==> config.mk <==
export PLATFORM = ihp-sg13g2
export DESIGN_NAME = instruction_prefetch_buffer
export DESIGN_NICKNAME = d
export VERILOG_FILES = /design/src/rtl/instruction_prefetch_buffer.sv
export SDC_FILE = /design/constraint.sdc
export NUM_CORES = 1
export LEC_CHECK = 0
export BUFFER_PORTS_ARGS = -buffer_cell sg13g2_buf_2
export CORE_MARGIN = 24
export CORE_UTILIZATION = 30
export CTS_CLUSTER_DIAMETER = 100
export DETAILED_ROUTE_END_ITERATION = 7
export PLACE_DENSITY = 0.48
export SLEW_MARGIN = 25
export SYNTH_ARGS = -nofsm -noshare
export SYNTH_HDL_FRONTEND = slang
export SYNTH_SLANG_ARGS = --single-unit
==> constraint.sdc <==
create_clock -name clk -period 3.2 [get_ports clk]
set_input_delay 0.16 -clock clk [delete_from_list [all_inputs] [get_ports clk]]
set_output_delay 0.16 -clock clk [all_outputs]
set_load 0.02 [all_outputs]
==> src/rtl/instruction_prefetch_buffer.sv <==
// Instruction prefetch queue: fetches sequential words into a DEPTH-entry {pc, instr} FIFO, redirected by taken branches.
// Optional macro BRANCH_BYPASS_EN: issue the branch target fetch in the branch cycle instead of a one-cycle bubble.
module instruction_prefetch_buffer #(
  parameter int unsigned DEPTH    = 4,
  parameter logic [31:0] RESET_PC = 32'h0000_0000
) (
  input  logic        clk,
  input  logic        reset,
  input  logic        isbranchtaken,
  input  logic [31:0] branchpc,
  output logic        imem_req,
  output logic [31:0] imem_addr,
  input  logic        imem_ack,
  input  logic [31:0] imem_rdata,
  output logic        if_valid,
  input  logic        if_ready,
  output logic [31:0] instruction,
  output logic [31:0] pc_current
);

  localparam int unsigned PW = $clog2(DEPTH);
  localparam int unsigned CW = PW + 1;
  localparam logic [CW-1:0] FULL = CW'(DEPTH);

  typedef enum logic [1:0] {FETCH, HOLD, REDIRECT} state_e;

  state_e        state_q, state_d;
  logic [31:0]   fetch_pc_q, fetch_pc_d;
  logic [PW-1:0] head_q, head_d, tail_q, tail_d;
  logic [CW-1:0] count_q, count_d;
  logic [31:0]   pc_mem  [DEPTH];
  logic [31:0]   ins_mem [DEPTH];
  logic          push, pop;
  logic [PW-1:0] wr_idx;
  logic [31:0]   push_pc;

  // Outputs are gated by reset so the request drops the moment reset is asserted.
  always_comb begin
    imem_req  = reset && (state_q == FETCH);
    imem_addr = fetch_pc_q;
`ifdef BRANCH_BYPASS_EN
    if (reset && isbranchtaken) begin
      imem_req  = 1'b1;
      imem_addr = branchpc;
    end
`endif
    if_valid    = (count_q != '0);
    instruction = if_valid ? ins_mem[head_q] : 32'd0;
    pc_current  = if_valid ? pc_mem[head_q]  : 32'd0;
  end

  always_comb begin
    state_d    = state_q;
    fetch_pc_d = fetch_pc_q;
    head_d     = head_q;
    tail_d     = tail_q;
    count_d    = count_q;
    push       = 1'b0;
    pop        = 1'b0;
    wr_idx     = tail_q;
    push_pc    = fetch_pc_q;
    if (isbranchtaken) begin
      // A branch flushes everything, including any response arriving this cycle.
      head_d     = '0;
      tail_d     = '0;
      count_d    = '0;
      fetch_pc_d = branchpc;
`ifdef BRANCH_BYPASS_EN
      state_d = FETCH;
      wr_idx  = '0;
      push_pc = branchpc;
      if (imem_ack) begin
        push       = 1'b1;
        tail_d     = PW'(1);
        count_d    = CW'(1);
        fetch_pc_d = branchpc + 32'd4;
      end
`else
      state_d = REDIRECT;
`endif
    end else begin
      pop  = if_valid && if_ready;
      push = (state_q == FETCH) && imem_ack;
      if (push) begin
        tail_d     = tail_q + PW'(1);
        fetch_pc_d = fetch_pc_q + 32'd4;
      end
      if (pop) begin
        head_d = head_q + PW'(1);
      end
      count_d = count_q + CW'(push) - CW'(pop);
      unique case (state_q)
        FETCH:    if (count_d == FULL) state_d = HOLD;
        HOLD:     if (count_d != FULL) state_d = FETCH;
        REDIRECT: state_d = FETCH;
        default:  state_d = FETCH;
      endcase
    end
  end

  always_ff @(posedge clk or negedge reset) begin
    if (!reset) begin
      state_q    <= FETCH;
      fetch_pc_q <= RESET_PC;
      head_q     <= '0;
      tail_q     <= '0;
      count_q    <= '0;
    end else begin
      state_q    <= state_d;
      fetch_pc_q <= fetch_pc_d;
      head_q     <= head_d;
      tail_q     <= tail_d;
      count_q    <= count_d;
    end
  end

  // Storage carries no reset; stale entries are never visible because count gates the head.
  always_ff @(posedge clk) begin
    if (push) begin
      pc_mem[wr_idx]  <= push_pc;
      ins_mem[wr_idx] <= imem_rdata;
    end
  end

endmodule

**Yosys cells after proc, flatten, opt, wreduce, memory -nomap -nowiden**

Memory sizes are Yosys's and may differ from the RTL's.
Cells that the tools add are included.

- Logic and storage cells: 41
- Register bits after elaboration: 41
- Memories kept: 2
- Input bits: 69
- Output and inout bits: 98
- Bits in writable memories: 256

- Equality and inequality tests: 5
- Add/sub/neg operators: 5
- Mux-type cells: 16
- Reductions and logical operators: 8

Memories:

| memory | words | bits a word | rd ports | clocked after memory_dff | wr ports | line | source |
|---|---|---|---|---|---|---|---|
| ins_mem | 4 | 32 | 1 | 0 | 1 | 32 | `logic [31:0] ins_mem [DEPTH];` |
| pc_mem | 4 | 32 | 1 | 0 | 1 | 31 | `logic [31:0] pc_mem [DEPTH];` |

Operator list:

| kind | count |
|---|---|
| 2-to-1 mux 32 bit | 4 |
| adder 32 x 3 -> 32 bit (second input constant) | 1 |
| 2-to-1 mux 2 bit | 7 |
| inequality test 3 bit (second input constant) | 2 |
| adder 2 x 1 -> 2 bit (second input constant) | 2 |
| case mux 2 bit (2 select lines) | 1 |
| nonzero test 2 bit | 2 |
| adder 3 x 1 -> 3 bit | 1 |
| == test 3 bit (second input constant) | 1 |
| logical AND 1 bit | 3 |
| 2-to-1 mux 1 bit | 3 |
| 2-to-1 mux 3 bit | 1 |
| inequality test 3 x 2 -> 1 bit (second input constant) | 1 |
| nonzero test 3 bit | 1 |
| subtractor 3 x 1 -> 3 bit | 1 |
| == test 2 x 1 -> 1 bit (second input constant) | 1 |
| zero test 2 bit | 1 |
| AND reduction 2 bit | 1 |

**Depth between registers and ports, before layout**

Gate-level depths: netlist of run 1.

- Word-level depth: 8
- Depth in mapped cells: 8
- Gate-level depth less buffers: 5

**Worst setup path after synthesis of run 1**

OpenSTA, ideal clock, no wires.

- Path type: flip-flop to flip-flop
- Start: reg fetch_pc_q[21] (netlist: imem_addr[21])
- End: reg fetch_pc_q[26] (netlist: imem_addr[26])
- Path slack: 1.990 ns
- Data required time: 3.074 ns
- Data arrival time: 1.084 ns
- Buffers on the path: 2
- Clock period less this slack: 1.210 ns
- Library setup time: 0.126 ns
- Cell stages (with the launch flop): 8
- Cell sequence: dfrbpq_1 > buf_8 > nand4_1 > or4_1 > buf_4 > nor4_1 > xnor2_1 > o21ai_1

- Cells in the longest elaborated chain, start to end: 3

Ends and longest elaborated chain:

| what | line | source |
|---|---|---|
| from (decl) | 28 | `logic [31:0] fetch_pc_q, fetch_pc_d;` |
| from (signal assigned) | 110 | `fetch_pc_q <= fetch_pc_d;` |
| adder 32 x 3 -> 32 bit | 86 | `fetch_pc_d = fetch_pc_q + 32'd4;` |
| 2-to-1 mux 32 bit | 84 | `if (push) begin` |
| 2-to-1 mux 32 bit | 62 | `if (isbranchtaken) begin` |

Every way passes these cells. The select of a mux whose other input is x is not followed.
A chain may end at the register's enable or synchronous reset.

**Worst setup path after layout of run 1**

- Start: reg count_q[2]
- End: out pc_current[22]

- Cells in the longest elaborated chain, start to end: 2

Ends and longest elaborated chain:

| what | line | source |
|---|---|---|
| from (decl) | 30 | `logic [CW-1:0] count_q, count_d;` |
| from (signal assigned) | 113 | `count_q <= count_d;` |
| nonzero test 3 bit | 47 | `if_valid = (count_q != '0);` |
| 2-to-1 mux 32 bit | 49 | `pc_current = if_valid ? pc_mem[head_q] : 32'd0;` |
| to (decl) | 18 | `output logic [31:0] pc_current` |

Every way passes these cells.

==> out/metrics.yaml, run 1 <==
clock_skew_ps: 6.67
post_cts_resized: 0
grt_pass1_wl_um: 75600
die_h_um: 341
internal-power_mw: 8.94
wire_per_inst_um: 34.9
cts_inserted_buffers: 47
power.leakage_nw: 3530
postRouteAntennaNets: 0
hp-class: "in2reg"
routed_via_density: 5.72
area_delta_synth_final_pct: 19.4
initial_core_util: 0.306
clk_latency_ps: 270
critPathRequiredTime_ps: 3040
reg2regPathDepth: 6
drv_cap: 0
finalCriticalPeriod_ps: 1940
tap_cells: 0
min_to: "imem_addr[19]$_DFFE_PN0P_"
hold-path-cell-count: 3
io_pins: 167
cp_max_fo: 8
max_slew_margin: 0.753
finalHoldViolCount: 0
ys_ff_latch: 297
postSynthAreaPerCell_um2: 25.6
peakVddDrop_mv: 4.39
fmax_mhz: 515
r2r_end: "ins_mem[3][6]$_DFFE_PP_"
clock_path_buffers: 3
cts_tree: "built"
grt_usage: 0.0576
worst_pin_slew_ps: 620
p_comb_frac: 0.126
drive_above_1_share: 0.158
setup_tns_ps: 0
worst_setup_path_start_kind: "flip-flop"
drc: 0
p_switching_mw: 1.94
final_cells: 1479
clock-root-buffer: "buf_16"
num_antenna_cells: 0
holdBufCountCts: 0
drv_fanout: 0
num-nets-final: 1546
postCtsSetupBuffers: 0
synth_cell_type_count: 33
globalRouteOverflowTotal: 0
clk_pin_slew_worst_paths_ps: 30
rrSetupSlack_ps: 1430
synth-warning-count: 1
status: "finished, final reports clean"
p_seq_frac: 0.559
drt_iter0_drc: 236
post-place-cells: 1428
power_density_nw_per_um2: 354
htree_levels: 3
die_w_um: 341
setup_viol: 0
core-area_um2: 84100
period_share: 0.606
switching_share: 0.178
synthCells: 1004
syn_area_um2: 25700
post-dp-hpwl_um: 39700
num_rows: 76
slew_viol_final: 0
io_buffers: 166
path_class: "reg2out"
drt_wl_total_um: 51600
place.gp.congestion: 0.517
cts_sinks: 297
vias: 8462
grt_max_degree: 9
cp-end-kind: "output port"
synth-seq-area-share: 0.565
rr_startpoint: "state_q[1]$_DFFE_PN0P_"
antenna_found_initial: 0
grt_pass1_vias: 9682
clkPwrFrac: 0.315
min_from: "branchpc[19]"
first_pass_iters: 4
dieArea_um2: 116000
rsz0062_at_grt: "no"
ys.flop_type: "dfrbpq_1"
worstPathArrival_ps: 1780
cells by family after synthesis:
| logic type | Yosys count | synth area share |
|---|---|---|
| simple gates | 198 | 0.0706 |
| buf+inv | 113 | 0.0577 |
| flops | 297 | 0.565 |
| mux | 311 | 0.269 |
| xor+xnor | 36 | 0.0203 |
| other cells | 1 | 0.000282 |
| compound gates | 48 | 0.0171 |
cells in the mapped netlist (3+ instances only):
cell / n / area (um^2)
nor2_1: 14 / 102
nor4_2: 6 / 131
buf_1: 42 / 305
xor2_1: 6 / 87.1
nand2_1: 59 / 428
mux2_1: 247 / 4480
nand3_1: 11 / 99.8
nor2b_1: 68 / 617
nor3_1: 7 / 63.5
buf_8: 34 / 802
inv_1: 9 / 49.0
mux4_1: 64 / 2440
a21oi_1: 3 / 27.2
dfrbpq_1: 297 / 14500
nor4_1: 9 / 98.0
and2_1: 4 / 36.3
and4_1: 4 / 58.1
nand4_1: 6 / 65.3
buf_4: 14 / 203
xnor2_1: 30 / 435
o21ai_1: 43 / 390
buf_2: 14 / 127
registers in the layout (all words and copies together), names as in the netlist:
register,count
tail_q,2
head_q,2
imem_addr,32
ins_mem,128
state_q,2
count_q,3
pc_mem,128
cell usage in the layout, fill, tap and decap left out, types with 30 or more instances in the layout:
master    netlist  routed
buf_1          42     100
buf_16          0      50
buf_2          14     171
dfrbpq_1      297     297
mux2_1        247     247
mux4_1         64      64
nand2_1        59      59
nor2b_1        68      68
o21ai_1        43      43
tiehi           1     256
xnor2_1        30      30
layout make-up:
cell class              instances  area (um^2)
tie cells                     256         1860
multi-input cells             593         9700
clock buffers                  50         2270
flip-flops and latches        297        14500
clock inverters                 1         7.26
fillers                      5160        53400
inverters                       9         49.0
repair buffers                273         2310
worst max path at each step:
stage                                            to  slack, ps                 startpoint  cells after the start
after CTS                            pc_current[24]       1070       count_q[0]$_DFF_PN0_                      6
after global routing                 pc_current[24]        960       count_q[2]$_DFF_PN0_                      6
after floorplan           imem_addr[26]$_DFFE_PN0P_       1990  imem_addr[21]$_DFFE_PN0P_                      7
after global placement      ins_mem[0][2]$_DFFE_PP_       1360     state_q[1]$_DFFE_PN0P_                      7
final                                pc_current[22]       1260       count_q[2]$_DFF_PN0_                      6
after detailed placement    ins_mem[0][2]$_DFFE_PP_       1360     state_q[1]$_DFFE_PN0P_                      7
worst max-delay path: stages (launching register included):
cell and delay, ps:
dfrbpq_1 220, nor3_1 360, buf_1 300, buf_1 250, buf_1 220, nor2b_1 70, buf_2 100
through the flow:
step	setup WS (ps)	hold WS [ps]	total power, mW	instance area (um^2)	utilization
after detailed placement	1360	271	7.52	28500	0.338
after global routing	963	6.07	11.3	30700	0.365
after global placement	1360	273	7.52	28500	0.338
after CTS	1070	1.39	11.0	30700	0.365
after floorplan	1990	252	7.09	27600	-
final	1260	53.4	10.9	30700	0.365
power by group through the flow:
stage,Clock (mW),Sequential [mW],Combinational [mW]
finish,3.43,6.08,1.37
global route,3.62,6.14,1.50
CTS,3.49,6.09,1.41
detailed placement,0,6.13,1.40
global placement,0,6.12,1.40
floorplan,0,6.04,1.06
per-layer routing:
metal	GRT usage	wire length, um	up-vias
Metal5	0	0	-
Metal4	0	73	0
Metal3	0.106	25800	20
Metal2	0.126	25800	3884
Metal1	-	-	4558
(Power assumes the default switching activity.)
==> run 2: changes to the inputs <==
- clock period: 3.2 -> 1.81 ns (I/O delays scaled with it)
==> run 2 against run 1 <==
Compared with the run above:
- critical path depth did not move
- power rose by 79%
- largest power group unchanged
- core utilization rose by 1.2 points
- worst setup slack got worse by 1000 ps
- clock skew rose by 0.67 ps
- final area rose by 3.4%
- final cell count rose by 4.4%
- global-route usage rose by 0.13 points
- die area did not move
- clock-buffer cell count rose by 1
- wire length rose by 1.5%
==> out/metrics.yaml, run 2 (synthesis results as in run 1) <==
path_class: "reg2reg"
io_pins: 167  # unchanged
drv_cap: 0  # unchanged
num_antenna_cells: 0  # unchanged
path_buf_inv: 2  # -2
drt_wl_total_um: 52400  # +1.5%
cts_sinks: 297  # unchanged
cp_slowest_stage_delay_ps: 250  # -110 ps
worst_pin_slew_ps: 327  # -292 ps
grt_usage: 0.0589  # +0.00135
slowest_stage: "buf_1"
hp-class: "in2reg"
htree_levels: 3  # unchanged
num-nets-final: 1610  # +4.1%
clk_pin_slew_worst_paths_ps: 30  # about the same
clk_latency_ps: 270  # about the same
first_pass_iters: 4  # unchanged
critPathRequiredTime_ps: 1960  # -1080 ps
cp-end-kind: "flip-flop"
cp_max_fo: 8  # unchanged
globalRouteOverflowTotal: 0  # unchanged
drt_iter0_drc: 280  # +19%
power_density_nw_per_um2: 611  # +73%
finalCriticalPeriod_ps: 1570
grt_pass1_vias: 9946  # +2.7%
antenna_found_initial: 0  # unchanged
die_h_um: 341  # unchanged
io_buffers: 166  # unchanged
final_area_um2: 31800  # +3.4%
postRouteAntennaNets: 0  # unchanged
fmax_mhz: 639
clock-root-buffer: "buf_16"
dieArea_um2: 116000  # unchanged
worstPathArrival_ps: 1720  # -60 ps
worst_setup_path_start_kind: "flip-flop"
core-area_um2: 84100  # unchanged
mostFrequentLayoutCells: "dfrbpq_1 (297), tiehi (256), mux2_1 (247)"
clock_skew_ps: 7.35  # +0.673 ps
grt_pass1_wl_um: 77800  # +3.0%
max_slew_margin: 0.869  # +0.117
setup_tns_ps: 0  # unchanged
cts_inserted_buffers: 48  # +2.1%
drv_fanout: 0  # unchanged
slew_viol_final: 0  # unchanged
period_share: 0.865
setup_viol: 0  # unchanged
drive_above_1_share: 0.166  # +0.00826
postCtsSetupBuffers: 0  # unchanged
die_w_um: 341  # unchanged
num_rows: 76  # unchanged
cts_tree: "built"
routed_via_density: 5.59  # -2.3%
power.leakage_nw: 3490  # -1.1%
wire_per_inst_um: 33.9  # -2.8%
drc: 0  # unchanged
final_util: 0.378  # +0.0124
place.gp.congestion: 0.515  # -0.35%
finalHoldViolCount: 0  # unchanged
vias: 8631  # +2.0%
grt_max_degree: 9  # unchanged
post-dp-hpwl_um: 39900  # +0.28%
area_delta_synth_final_pct: 23.5
rsz0062_at_grt: "no"
p_total_mw: 19.4  # +79%
path_common_cell: "buf_1"
peakVddDrop_mv: 8.29  # +89%
status: "finished, final reports clean"
initial_core_util: 0.306  # unchanged
place_area_um2: 28600  # +0.51%
cp_top_family: "simple AND/OR/NAND/NOR gates"
cp_cell_sequence: "nor2_2, and2_1, nand4_1, buf_1, buf_1, mux2_1"
tap_cells: 0  # unchanged
clock_path_buffers: 3  # unchanged
layout_commonest_cell: "dfrbpq_1"
run 2: what timing repair did:
action,4_1_cts,5_1_grt
endpoints found under the setup margin,0,8
hold buffers,53,0
gates resized for setup,0,1
endpoints found under the hold margin,97,0
run 2: cell type report:
type                            instances  area, um^2
Fill cell                            5093       52300
Clock buffer                           51        2290
Multi-Input combinational cell        593        9700
Timing Repair Buffer                  336        3320
Tie cell                              256        1860
Clock inverter                          2        18.1
Inverter                                9        49.0
Sequential cell                       297       14500
run 2: report_power, final:
| group | internal, mW | switching (mW) | total [mW] |
|---|---|---|---|
| Combinational | 1.51 | 0.984 | 2.49 |
| Sequential | 10.3 | 0.432 | 10.8 |
| Clock | 4.07 | 2.08 | 6.15 |
| Total | 15.9 | 3.49 | 19.4 |
run 2: layer usage:
layer / track usage / routed length [um]
Metal4: 0 / 194
Metal3: 0.106 / 25700
Metal2: 0.132 / 26500
Metal5: 0 / 0
run 2: per-stage QoR:
stage / hold slack, ps / std cells / setup WS (ps)
global route: 5.28 / 1544 / 32.4
CTS: 0.774 / 1544 / 67.4
finish: 47.7 / 1544 / 245
global placement: 260 / 1438 / 221
floorplan: 186 / 1259 / 600
detailed placement: 260 / 1438 / 155
run 2: worst reg2reg max path: stages, from the launching register on:
cell and delay (ps):
dfrbpq_1 180, nor2_2 150, and2_1 220, nand4_1 230
buf_1 230, buf_1 250, mux2_1 180
run 2: final timing paths:
check,startpoint,end,slack [ps],cells after the start
min in group asynchronous,reset,count_q[1]$_DFF_PN0_,120,1
max in group asynchronous,reset,imem_addr[29]$_DFFE_PN0P_,1200,3
max reg2reg,state_q[0]$_DFFE_PN0P_,ins_mem[3][27]$_DFFE_PP_,240,6
min reg2reg,state_q[1]$_DFFE_PN0P_,state_q[0]$_DFFE_PN0P_,270,1
max,state_q[0]$_DFFE_PN0P_,ins_mem[3][27]$_DFFE_PP_,240,6
min,imem_rdata[9],ins_mem[3][9]$_DFFE_PP_,50,2
==> run 3: changes to the inputs <==
- CORE_MARGIN: 24 -> 25
- TNS_END_PERCENT: default -> 30
==> run 3 against run 2 <==
Compared with the run above:
- critical path depth shrank 1
- sequential power is essentially flat
- via count shrank 0.15%
- clock-buffer cell count shrank 1
- core utilization shrank 0.39 points
- non-clock buffer count is the same
==> out/metrics.yaml, run 3 (synthesis results as in run 1) <==
status: "finished, final reports clean"
cts_tree: "built"
setup_viol: 0  # unchanged
io_buffers: 166  # unchanged
path_common_cell: "buf_2"
routed_via_density: 5.59  # about the same
clock-root-buffer: "buf_16"
path_class: "reg2out"
worstPathArrival_ps: 1510  # -210 ps
clk_pin_slew_worst_paths_ps: 20  # about the same
antenna_found_initial: 0  # unchanged
power.leakage_nw: 3540  # +1.5%
drv_fanout: 0  # unchanged
cts_inserted_buffers: 47  # -2.1%
grt_usage: 0.0578  # -0.00115
cts_sinks: 297  # unchanged
critPathRequiredTime_ps: 1720  # -240 ps
num_antenna_cells: 0  # unchanged
grt_pass1_wl_um: 76800  # -1.3%
finalCriticalPeriod_ps: 1600  # +32.8 ps
clk_latency_ps: 270  # about the same
num-nets-final: 1609  # -0.062%
hp-class: "in2reg"
clock_skew_ps: 5.48  # -1.87 ps
place.gp.congestion: 0.519  # +0.78%
finalHoldViolCount: 0  # unchanged
slowest_stage: "dfrbpq_1"
peakVddDrop_mv: 8.29  # about the same
wire_per_inst_um: 33.6  # -1.0%
cp_cell_sequence: "buf_2, buf_8, mux4_1, nor2b_1, buf_2"
drive_above_1_share: 0.166  # about the same
die_w_um: 343  # +0.59%
worst_setup_path_start_kind: "flip-flop"
drt_wl_total_um: 51800  # -1.1%
first_pass_iters: 4  # unchanged
rsz0062_at_grt: "no"
globalRouteOverflowTotal: 0  # unchanged
path_buf_inv: 3  # +1
fmax_mhz: 626  # -2.1%
cp-end-kind: "output port"
worst_pin_slew_ps: 325  # -2.27 ps
grt_max_degree: 9  # unchanged
layout_commonest_cell: "dfrbpq_1"
drt_iter0_drc: 255  # -8.9%
p_total_mw: 19.3  # -0.69%
dieArea_um2: 118000  # +1.2%
fin_hold_ws_ps: 47.8  # +0.0290 ps
area_delta_synth_final_pct: 23.6  # about the same
max_slew_margin: 0.870  # +0.000904
cp_max_fo: 8  # unchanged
clock_path_buffers: 3  # unchanged
io_pins: 167  # unchanged
period_share: 0.883  # +0.0181
initial_core_util: 0.303  # -0.00348
postRouteAntennaNets: 0  # unchanged
mostFrequentLayoutCells: "dfrbpq_1 (297), tiehi (256), mux2_1 (247)"
vias: 8618  # -0.15%
core-area_um2: 85100  # +1.1%
post-dp-hpwl_um: 39300  # -1.4%
cp_slowest_stage_delay_ps: 380  # +130 ps
drv_cap: 0  # unchanged
drc: 0  # unchanged
tap_cells: 0  # unchanged
slew_viol_final: 0  # unchanged
setup_tns_ps: 0  # unchanged
num_rows: 77  # +1.3%
die_h_um: 343  # +0.59%
htree_levels: 3  # unchanged
power_density_nw_per_um2: 606  # -0.79%
cp_top_family: "buffers and inverters"
grt_pass1_vias: 9870  # -0.76%
==> run 3: cell types whose count changed in the layout (fill, tap and decap cells not counted) <==
cell | previous run | this run
buf_1 | 89 | 85
buf_4 | 6 | 2
buf_8 | 2 | 7
buf_16 | 50 | 49
inv_4 | 1 | 0
inv_2 | 1 | 2
dlygate4sd3_1 | 53 | 56
==> run 3: power by group <==
group / switching [mW] / internal (mW) / total, mW
logic: 0.977 / 1.53 / 2.51
clock network: 2.03 / 3.98 / 6.01
registers: 0.422 / 10.3 / 10.8
total: 3.43 / 15.8 / 19.3
==> run 3: area by class of cell <==
type / instances / area, um^2
clock inverters: 2 / 14.5
inverters: 9 / 49.0
repair buffers: 336 / 3400
tie cells: 256 / 1860
fillers: 5186 / 53300
multi-input cells: 593 / 9700
clock buffers: 50 / 2250
flip-flops and latches: 297 / 14500
==> run 3: worst register-to-register path, stage delays in order (launching register included) <==
cell,delay (ps)
dfrbpq_1,180
nor2_2,150
and2_1,230
nand4_1,170
buf_2,190
buf_1,250
mux2_1,190
==> run 3: repair_timing <==
item | 4_1_cts | 5_1_grt
hold endpoints to repair | 104 | 2
hold buffers | 55 | 1
resized for setup | 0 | 0
setup buffers | 0 | 0
==> run 3: worst paths after layout <==
check / start / to / slack, ps / cells after the start
max reg2reg: state_q[1]$_DFFE_PN0P_ / ins_mem[1][24]$_DFFE_PP_ / 330 / 6
min in group asynchronous: reset / imem_addr[16]$_DFFE_PN0P_ / 70 / 1
min reg2reg: state_q[1]$_DFFE_PN0P_ / state_q[0]$_DFFE_PN0P_ / 280 / 1
max in group asynchronous: reset / imem_addr[9]$_DFFE_PN0P_ / 1210 / 3
max: head_q[0]$_DFFE_PN0P_ / pc_current[17] / 210 / 5
min: branchpc[31] / imem_addr[31]$_DFFE_PN0P_ / 50 / 3
==> run 3: metal layers <==
| metal | track usage | wire length [um] | share of wire | vias up |
|---|---|---|---|---|
| Metal5 | 0 | 0 | 0 | - |
| Metal3 | 0.102 | 25100 | 0.49 | 34 |
| Metal4 | 0 | 273 | 0.0053 | 0 |
| Metal2 | 0.132 | 26400 | 0.51 | 3892 |
| Metal1 | - | - | - | 4692 |
==> run 3: per-stage QoR <==
stage / cell area [um^2] / setup WS [ps] / std cells / util
after floorplan: 27600 / 600 / 1259 / -
after global placement: 28600 / 345 / 1435 / 0.337
after detailed placement: 28600 / 311 / 1435 / 0.337
after CTS: 31800 / 106 / 1542 / 0.374
after global routing: 31800 / 18.6 / 1543 / 0.374
final: 31800 / 212 / 1543 / 0.374
